**config.mk**
```make
export PLATFORM = asap7
export DESIGN_NAME = serial_twos_comp_n
export DESIGN_NICKNAME = d
export VERILOG_FILES = /design/src/rtl/serial_twos_comp_n.sv
export SDC_FILE = /design/constraint.sdc
export NUM_CORES = 1
export LEC_CHECK = 0
export BUFFER_PORTS_ARGS = -buffer_cell BUFx4_ASAP7_75t_R
export CELL_PAD_IN_SITES_DETAIL_PLACEMENT = 1
export CELL_PAD_IN_SITES_GLOBAL_PLACEMENT = 2
export CORE_MARGIN = 0.5
export CORE_UTILIZATION = 34
export CORNER = TC
export CTS_CLUSTER_SIZE = 10
export DETAILED_ROUTE_END_ITERATION = 10
export PLACE_DENSITY_LB_ADDON = 0.12
export SLEW_MARGIN = 40
export SYNTH_ARGS = -nofsm -noshare
export SYNTH_HDL_FRONTEND = slang
export SYNTH_SLANG_ARGS = --single-unit
```
**constraint.sdc**
```tcl
# times in ps, capacitances in fF
create_clock -name t_clk -period 510 [get_ports t_clk]
set_input_delay 25.5 -clock t_clk [delete_from_list [all_inputs] [get_ports t_clk]]
set_output_delay 25.5 -clock t_clk [all_outputs]
set_load 0.5 [all_outputs]
```
**src/rtl/serial_twos_comp_n.sv**
```systemverilog
// Multi-channel, LSB-first bit-serial two's complementer with word framing and mode latch.
// Define SERIAL_TC_PAR_OUT_EN to add the par_out word assembly and ovf flags.
module serial_twos_comp_n #(
    parameter int WIDTH    = 8,
    parameter int CHANNELS = 1,
    parameter int CNT_W    = $clog2(WIDTH)
) (
    input  logic                      t_clk,
    input  logic                      r,
    input  logic [CHANNELS-1:0]       i,
    input  logic                      in_valid,
    input  logic                      sof,
    input  logic                      mode,
    output logic [CHANNELS-1:0]       y,
    output logic                      out_valid,
    output logic [CNT_W-1:0]          bit_idx,
    output logic                      word_done
`ifdef SERIAL_TC_PAR_OUT_EN
    ,
    output logic [CHANNELS*WIDTH-1:0] par_out,
    output logic [CHANNELS-1:0]       ovf
`endif
);

    // Handshake: in_valid qualifies i/sof/mode on the same edge; out_valid is in_valid
    // delayed one cycle and marks y/bit_idx/word_done as fresh. There is no backpressure.
    localparam logic [CNT_W-1:0] LAST = CNT_W'(WIDTH - 1);

    logic [CNT_W-1:0]    cnt;
    logic [CNT_W-1:0]    cur_idx;
    logic [CNT_W-1:0]    cnt_next;
    logic                first_bit;
    logic                last_bit;
    logic                mode_q;
    logic                mode_eff;
    logic [CHANNELS-1:0] seen_q;
    logic [CHANNELS-1:0] seen_prev;
    logic [CHANNELS-1:0] seen_next;
    logic [CHANNELS-1:0] y_next;

    always_comb begin
        cur_idx   = sof ? '0 : cnt;
        first_bit = (cur_idx == '0);
        last_bit  = (cur_idx == LAST);
        cnt_next  = last_bit ? '0 : cur_idx + CNT_W'(1);
        // Mode is taken live on bit 0 so the first bit already uses the new word's mode.
        mode_eff  = first_bit ? mode : mode_q;
        seen_prev = first_bit ? '0 : seen_q;
        y_next    = i ^ (seen_prev & {CHANNELS{mode_eff}});
        seen_next = last_bit ? '0 : (seen_prev | i);
    end

    always_ff @(posedge t_clk) begin
        if (!r) begin
            cnt       <= '0;
            seen_q    <= '0;
            mode_q    <= 1'b0;
            y         <= '0;
            out_valid <= 1'b0;
            bit_idx   <= '0;
            word_done <= 1'b0;
        end else begin
            out_valid <= in_valid;
            word_done <= in_valid && last_bit;
            if (in_valid) begin
                cnt     <= cnt_next;
                seen_q  <= seen_next;
                y       <= y_next;
                bit_idx <= cur_idx;
                if (first_bit) begin
                    mode_q <= mode;
                end
            end
        end
    end

`ifdef SERIAL_TC_PAR_OUT_EN
    // Negating 100..0 overflows: the MSB is the first '1' seen in a negated word.
    logic [CHANNELS-1:0] msb_ovf;
    assign msb_ovf = {CHANNELS{mode_eff}} & ~seen_prev & i;

    for (genvar c = 0; c < CHANNELS; c++) begin : g_par
        // Low WIDTH-1 result bits, shifted in from the top so bit 0 lands at position 0.
        logic [WIDTH-2:0] asm_q;
        logic [WIDTH-1:0] word_q;
        logic             ovf_q;

        always_ff @(posedge t_clk) begin
            if (!r) begin
                asm_q  <= '0;
                word_q <= '0;
                ovf_q  <= 1'b0;
            end else if (in_valid) begin
                asm_q <= (asm_q >> 1) | ((WIDTH-1)'(y_next[c]) << (WIDTH - 2));
                if (last_bit) begin
                    word_q <= {y_next[c], asm_q};
                    ovf_q  <= msb_ovf[c];
                end
            end
        end

        assign par_out[c*WIDTH +: WIDTH] = word_q;
        assign ovf[c]                    = ovf_q;
    end
`endif

endmodule

```
; Yosys cells after proc, flatten, opt, wreduce, memory -nomap -nowiden
; Index checks and enable logic that the tools add are counted.
[word_totals]
reg_bits = 11
input_bits = 6
elab_cells = 19
[classes]
add_sub_neg = 1
eq_ne = 1
n_mux = 5
n_bitwise = 3
n_reduce_logical = 2
[op_table]
columns = operator, n
row1 = $mux W3, 2
row2 = $add A3 B1 Y3 const B, 1
row3 = $eq A3 B3 Y1 const B, 1
row4 = $logic_not A3 Y1, 1
row5 = $mux W1, 3
row6 = $and A1 B1 Y1, 1
row7 = $logic_and A1 B1 Y1, 1
row8 = $or A1 B1 Y1, 1
row9 = $xor A1 B1 Y1, 1

; Logic depth before layout (Yosys ltp)
; Gate-level depths: netlist of run 1.
[depth]
word_depth = 5
ltp_mapped = 4
ltp_nobuf = 4

; Least setup slack after synthesis of run 1
; Ideal clock, no wire load.
[synth_timing]
kind = flip-flop to flip-flop
startpoint = register cnt[0]
endpoint = register y
setup_ps = 17.4
arrival_ps = 157.9
setup_slack_ps = 334.7
path_stages_with_launch = 5
n_path_buf = 0
synth_period_minus_slack_ps = 175.3
path_cell_list = DFFHQNx1 -> AND3x2 -> OR4x1 -> XNOR2x1 -> OA21x2
[synth_between]
elab_chain_cells = 5
elab_cells_between_ends = 6
[synth_lines]
columns = element, line_no
row1 = from (decl), 29  ; logic [CNT_W-1:0] cnt;
row2 = from (signal assigned), 66  ; cnt <= cnt_next;
row3 = $mux W3 *, 42  ; cur_idx = sof ? '0 : cnt;
row4 = $logic_not A3 Y1 *, 43  ; first_bit = (cur_idx == '0);
row5 = $mux W1 (on tied branches), -
row6 = $and A1 B1 Y1 *, 49  ; y_next = i ^ (seen_prev & {CHANNELS{mode_eff}});
row7 = $xor A1 B1 Y1 *, 49
row8 = to (signal assigned), 68  ; y <= y_next;
row9 = to (decl), 14  ; output logic [CHANNELS-1:0] y,
; Every way passes the cells marked *; elsewhere a longest branch is shown, timed or not.
; A chain may end at the register's enable or synchronous reset.

; Worst setup path in the final report of run 1
; Ends and elaborated chain as after synthesis.

==> metrics.csv, run 1 <==
metric,value,unit
status,"complete, no violations",
startpoint_type,flop,
fin_area,9.39,sq um
viasPerCell,4.77,
power_switching,0.0000120,W
track_usage,0.0610,
n_antenna_cell,0,
ys_seq_area_frac,0.446,
clk_pin_slew_worst_paths,20,ps
m4_wirelength,8,microns
drt_wl_total,123,microns
drtPass1Iterations,2,
hold_viol,0,
end_kind,flop,
yosys.area.top_type,DFFHQNx1,
netlist_top_cells_count,"14 x INVx1, 11 x DFFHQNx1, 9 x OA21x2",
synth.top_cell.area_share,0.446,
power.density,5330,nW/um^2
drive_above_1_share,0.417,
fin_crit_sh,0.361,
htreeDepth,1,
cts_tree,done,
hold_path.startpoint,r,
grt_max_degree,15,
ant_nets,0,
syn_to_final_growth,30.6,%
final-seq-area,3.21,sq um
crit_start,cnt[0],
p_int,0.0000381,W
grt_pass1_vias,504,
tightest_slew,37.4,ps
critPathMaxFanout,4,
yosysMostFrequentCell,INVx1,
reg2reg_from,cnt[0],
clk_latency,40,ps
drt_iter0_drc,18,
synth_fp_nets,65,
synthFlopType,DFFHQNx1,
wl_m3,56,microns
cap_violations,0,
leakagePower,8.27,nW
vias,496,
clockPowerShare,0.323,
fin_util,0.479,
rows,16,
syn_area,7.19,sq um
cp.required,546,ps
multiInputGateArea,3.22,sq um
grt-ovfl-total,0,
slew_headroom,0.883,
synth_area_leaders,"DFFHQNx1 45%, OA21x2 13%, INVx1 8.5%",
postCtsSetupRepairBufs,0,
fin_crit,184,ps
synth_cells,59,
io_buffers,11,
fillers,138,
ys_warn_count,1,
clockBufferDepth,2,
drc,0,
grt_setup_unrepaired,false,
fin_tns_setup,0,ps
io_pins,12,
chipHeight,5.60,microns
ir_drop,1.40,mV
place_area,9.10,sq um
final-setup-viol-count,0,
grt_pass1_wl,215,microns
cp.arrival,221,ps
swShare,0.239,
cts_resized,0,
wl_per_cell,1.18,microns
wl_m2,54,microns
finalClockSkew,2.31,ps
final_nets,79,
clockRootBuffer,BUFx2,
fmax,5430,MHz
cts_buffers,3,
ys_seq_elements,11,
holdBufCountCts,0,
holdCritPathClass,in -> reg,
core,19.6,sq um
place_congestion,0.490,
crit_type,reg -> reg,
report.final.slew_viol_count,0,
die_width,5.60,microns
clock-sinks,11,
power.share.sequential,0.544,
async_reset_ff_frac,0,
post-dp-hpwl,90.8,microns
power.total,0.0000501,W
dieArea,31.3,sq um
start_util,0.367,
combPwrFrac,0.133,
synth_area_per_cell,0.122,sq um
synthDistinctLibCells,17,
[area by class of cell]
class | count | share of cell area
sequential | 11 | 0.342
multi-input combinational | 32 | 0.343
clock buffer | 4 | 0.0311
tap | 32 | 0.0994
inverter | 14 | 0.0652
timing repair buffer | 11 | 0.120
[worst max-delay path: stages (launching register included)]
cell and delay, ps:
DFFHQNx1 63, AND3x2 29, OR4x1 43, XNOR2x1 23, OA21x2 24
[cells in the final DEF (no fill, tap or decap)]
| cell | n |
|---|---|
| DFFHQNx1 | 11 |
| BUFx4 | 11 |
| AND3x2 | 1 |
| OR2x2 | 1 |
| AND3x1 | 5 |
| NOR2x1 | 4 |
| AND4x1 | 1 |
| OA21x2 | 9 |
| XNOR2x1 | 1 |
| OA211x2 | 3 |
| AO32x1 | 1 |
| OR3x1 | 1 |
| INVx1 | 14 |
| AOI21x1 | 1 |
| AND2x2 | 1 |
| OR4x1 | 2 |
| NAND2x1 | 1 |
| BUFx2 | 4 |
[state kept, by name (all words and copies together) (netlist names)]
register / cells
bit_idx: 3
cnt: 3
mode_q: 1
out_valid: 1
seen_q: 1
word_done: 1
y: 1
[metal layers]
layer  up-vias  track usage  part of all wire
M7           -            0                 0
M6           0            0                 0
M5           0       0.0211             0.033
M4          10       0.0393             0.065
M3          15        0.108              0.46
M2         254        0.134              0.44
M1         217            -                 -
[metrics by stage]
stage / hold WS, ps / worst slack (ps) / cells
2_1_floorplan: 32.6 / 335 / 59
3_3_place_gp: 64.4 / 329 / 100
3_5_place_dp: 65.2 / 327 / 100
4_1_cts: 18.3 / 326 / 104
5_1_grt: 18.0 / 321 / 104
6_report: 19.9 / 326 / 104
[power groups by stage]
stage	Clock (W)	Combinational (W)	Sequential, W
after global routing	0.0000176	0.00000706	0.0000273
after detailed placement	0	0.00000670	0.0000282
after floorplan	0	0.00000443	0.0000281
final	0.0000161	0.00000667	0.0000272
after global placement	0	0.00000664	0.0000282
after CTS	0.0000168	0.00000673	0.0000272
[final timing paths]
| kind | to | slack, ps | depth (start not counted) |
|---|---|---|---|
| worst min register to register | bit_idx[0] | 72 | 2 |
| worst max-delay path | y | 326 | 4 |
| worst max register to register | y | 326 | 4 |
| worst min-delay path | bit_idx[0] | 20 | 2 |
[kinds of logic after synthesis]
group                  share of synthesized area
AND/OR/NAND/NOR                            0.215
buffers and inverters                      0.105
AO/OA/AOI/OAI                              0.209
flip-flops                                 0.446
XOR/XNOR                                  0.0243
Note: power is estimated with default switching activity, not from simulation.
==> run 2: changes to the inputs <==
Settings changed: ABC_AREA set to 1, CORE_UTILIZATION 34 to 30.
Clock period 510 ps to 160 ps, I/O delays scaled along.
==> metrics.csv, run 2 <==
metric,value,unit
grt_pass1_vias,569,
tightest_slew,69.4,ps
final_cell_mix,"11 x INVx1, 11 x DFFHQNx1, 11 x BUFx4",
drt_iter0_drc,3,
r2r_slack,-10,ps
cap_violations,0,
cts_tree,done,
io_buffers,11,
min_to,bit_idx[0],
grt-ovfl-total,0,
wl_m2,56,microns
drt_wl_total,127,microns
clock-sinks,11,
synthDistinctLibCells,16,
hold_viol,0,
report.final.slew_viol_count,0,
syn_to_final_growth,42.2,%
cp.required,187,ps
die_width,6.07,microns
violations,negative setup slack,
wl_m3,58,microns
fin_tns_setup,-34.7,ps
power.density,15600,nW/um^2
synth_area_per_cell,0.129,sq um
core,24.4,sq um
yosys.area.top_type,DFFHQNx1,
clk_pin_slew_worst_paths,22,ps
crit_start,cnt[1],
clk_latency,40,ps
clockBufferDepth,2,
netlist_top_cells_count,"11 x DFFHQNx1, 11 x INVx1, 9 x AOI21x1",
grt_max_degree,10,
synth.top_cell.area_share,0.416,
clockRootBuffer,BUFx2,
chipHeight,6.07,microns
leakagePower,9.89,nW
ys_warn_count,1,
holdPathStages,3,
grt_pass1_wl,234,microns
synth_area_leaders,"DFFHQNx1 42%, AOI21x1 14%, NAND2x1 7.9%",
drc,0,
rows,18,
track_usage,0.0534,
ant_nets,0,
finalClockSkew,2.53,ps
cts_buffers,3,
status,finished with violations,
place_congestion,0.480,
synth_cells,60,
wl_per_cell,1.06,microns
n_antenna_cell,0,
hold_path.startpoint,sof,
ys_seq_elements,11,
final_nets,91,
reg2reg_from,cnt[1],
place_inst,109,
post-dp-hpwl,98.5,microns
final-setup-viol-count,6,
reg2reg_to,cnt[2],
ys_seq_area_frac,0.416,
reg_top3,"bit_idx: 3 flops, cnt: 3 flops",
end_kind,flop,
fmax,5870,MHz
drtPass1Iterations,2,
htreeDepth,1,
worst_slack,-10.4,ps
io_pins,12,
holdCritPathClass,in -> reg,
vias,559,
async_reset_ff_frac,0,
dieArea,36.8,sq um
startpoint_type,flop,
synth_fp_nets,66,
top_layer,M5,
drive_above_1_share,0.417,
fin_crit_sh,1.06,
cp.arrival,197,ps
m4_wirelength,9,microns
slew_headroom,0.783,
syn_area,7.71,sq um
fin_crit,170,ps
ir_drop,5.05,mV
synthFlopType,DFFHQNx1,
pre_cts_ws,-14.2,ps
start_util,0.316,
critPathMaxFanout,3,
crit_type,reg -> reg,
grt_setup_unrepaired,true,
r2r_cells,5,
layout.cells.non_filler,120,
viasPerCell,4.66,
-- run 2: worst max-delay path, stage by stage (launching register included) --
cell      delay, ps
DFFHQNx1         65
OR2x6            30
NOR2x2           12
AOI21x1          20
OAI21x1          16
AOI21x1          12
-- run 2: cell type report --
type / instances / area (sq um)
clock buffer: 4 / 0.292
fill: 168 / 13.4
tap: 36 / 1.05
multi-input combinational: 36 / 3.79
inverter: 12 / 0.627
sequential: 11 / 3.21
timing repair buffer: 21 / 2.00
-- run 2: worst max-delay path by stage --
| stage | to | slack (ps) | depth (start not counted) |
|---|---|---|---|
| finish | cnt[2] | -10 | 5 |
| global route | cnt[2] | -17 | 5 |
| CTS | cnt[2] | -11 | 5 |
| detailed placement | cnt[2] | -14 | 5 |
| global placement | cnt[2] | -12 | 5 |
| floorplan | mode_q | -12 | 5 |
-- run 2: cell families (layout without fill, tap and decap cells) --
kind of cell,after synthesis,count (layout),synth area share
buffers and inverters,13,37,0.100
flip-flops,11,11,0.416
AO/OA/AOI/OAI,19,19,0.272
AND/OR/NAND/NOR,17,17,0.212
-- run 2: metal layers --
layer | up-vias | track usage
M7 | - | 0
M6 | 0 | 0
M5 | 0 | 0.0271
M4 | 9 | 0.0216
M3 | 23 | 0.0983
M2 | 291 | 0.117
M1 | 236 | -
-- run 2: per-stage QoR --
| step | area [sq um] | util | hold WS (ps) | power (W) |
|---|---|---|---|---|
| 2_1_floorplan | 7.71 | - | 10.4 | 0.000109 |
| 3_3_place_gp | 10.0 | 0.410 | 38.5 | 0.000119 |
| 3_5_place_dp | 10.0 | 0.410 | 38.5 | 0.000119 |
| 4_1_cts | 11.0 | 0.449 | 6.47 | 0.000172 |
| 5_1_grt | 11.0 | 0.449 | 5.50 | 0.000177 |
| 6_report | 11.0 | 0.449 | 6.69 | 0.000171 |
-- run 2: what timing repair did --
action	4_1_cts	5_1_grt
pin swaps	6	2
endpoints found under the hold margin	5	0
resized for setup	1	0
hold buffers	4	0
setup buffers	3	0
setup endpoints to repair	5	6
-- run 2: where the power goes --
| part | internal (W) | leakage [nW] | total [W] | switching, W |
|---|---|---|---|---|
| Clock | 0.0000253 | 0.273 | 0.0000529 | 0.0000275 |
| Combinational | 0.0000154 | 7.15 | 0.0000301 | 0.0000147 |
| Sequential | 0.0000852 | 2.47 | 0.0000878 | 0.00000255 |
==> run 3: changes to the inputs <==
Settings changed: SKIP_CTS_REPAIR_TIMING set to 1.
==> metrics.csv, run 3 (synthesized netlist as in run 2, its figures left out) <==
metric,value,unit
whs,4.88,ps
grt_pass1_vias,550,
leakagePower,9.75,nW
drt_iter0_drc,4,
min_to,bit_idx[1],
path_delay_family,flip-flops,
fmax,5810,MHz
fin_crit_sh,1.08,
core,24.4,sq um
cpMaxStageDelayCell,DFFHQNx1,
io_pins,12,
start_util,0.316,
multiInputGateArea,3.73,sq um
fillers,173,
die_width,6.07,microns
fin_util,0.448,
dieArea,36.8,sq um
drtPass1Iterations,2,
grtUsagem3,0.0901,
viasPerCell,4.58,
slowest_delay,65,ps
clk_latency,40,ps
vias,554,
wl_per_cell,1.10,microns
end_kind,flop,
n_antenna_cell,0,
grt-ovfl-total,0,
rows,18,
track_usage,0.0502,
path_buf_inv,0,
ant_nets,0,
place_congestion,0.480,
reg2reg_from,cnt[1],
cp.depth,5,
startpoint_type,flop,
power.total,0.000171,W
cp.required,187,ps
m4_wirelength,8,microns
place_area,10.0,sq um
drt_wl_total,133,microns
holdCritPathClass,in -> reg,
clockBufferDepth,2,
m4_usage,0.0192,
cts_tree,done,
grtUsagem2,0.114,
report.final.slew_viol_count,0,
critPathMaxFanout,4,
syn_to_final_growth,41.8,%
final_nets,92,
reg_top3,"bit_idx: 3 flops, cnt: 3 flops",
fin_area,10.9,sq um
grt_setup_unrepaired,true,
post-dp-hpwl,98.5,microns
cpMostUsedCell,AOI21x1,
worst_slack,-12.0,ps
clockRootBuffer,BUFx2,
hold_viol,0,
grt_pass1_wl,218,microns
final_cell_mix,"11 x INVx1, 11 x DFFHQNx1, 11 x BUFx4",
holdPathStages,3,
violations,negative setup slack,
wl_m3,64,microns
crit_chain,OR2x6 > NOR2x2 > AOI21x1 > OAI21x1 > AOI21x1,
fin_crit,172,ps
hold_path.startpoint,sof,
reg2reg_to,cnt[2],
drc,0,
final-seq-area,3.21,sq um
status,finished with violations,
crit_type,reg -> reg,
clk_pin_slew_worst_paths,22,ps
cap_violations,0,
cts_buffers,3,
ir_drop,5.06,mV
grt_most_used_layer,M2,
tightest_slew,65.0,ps
cp.arrival,199,ps
slew_headroom,0.797,
chipHeight,6.07,microns
r2r_cells,5,
finalClockSkew,2.55,ps
final-setup-viol-count,6,
htreeDepth,1,
drive_above_1_share,0.412,
io_buffers,11,
r2r_slack,-12,ps
power.density,15700,nW/um^2
clock-sinks,11,
wl_m2,56,microns
grt_max_degree,10,
-- run 3: worst max path at each step --
stage                     startpoint     end  slack (ps)
final                         cnt[1]  cnt[2]         -12
after global routing          cnt[1]  cnt[2]         -19
after CTS                     cnt[1]  cnt[2]         -15
after detailed placement      cnt[1]  cnt[2]         -14
after global placement        cnt[1]  cnt[2]         -12
after floorplan               cnt[0]  mode_q         -12
-- run 3: layer usage --
layer / vias up / share of wire
M2: 284 / 0.42
M6: 0 / 0
M1: 238 / -
M7: - / 0
M3: 23 / 0.48
M5: 0 / 0.030
M4: 9 / 0.060
-- run 3: worst register-to-register path, stage delays in order, from the launching register on --
cell and delay [ps]:
DFFHQNx1 65, OR2x6 31, NOR2x2 13, AOI21x1 21, OAI21x1 17, AOI21x1 12
-- run 3: through the flow --
| step | worst slack (ps) | setup TNS (ps) | cells |
|---|---|---|---|
| after global routing | -18.7 | -72.2 | 121 |
| after floorplan | -12.3 | -47.5 | 60 |
| after detailed placement | -14.2 | -39.8 | 109 |
| after CTS | -14.7 | -37.0 | 113 |
| final | -12.0 | -37.5 | 121 |
| after global placement | -12.2 | -36.4 | 109 |
-- run 3: final cells by class --
cell class	count	area share
clock buffers	4	0.0267
flip-flops and latches	11	0.293
multi-input cells	36	0.341
inverters	12	0.0573
well taps	36	0.0960
repair buffers	22	0.185
-- run 3: power breakdown --
group / leakage (nW) / switching (W) / total (W) / internal (W)
clock network: 0.273 / 0.0000277 / 0.0000531 / 0.0000253
registers: 2.47 / 0.00000255 / 0.0000877 / 0.0000852
logic: 7.01 / 0.0000147 / 0.0000304 / 0.0000157
total: 9.75 / 0.0000450 / 0.000171 / 0.000126
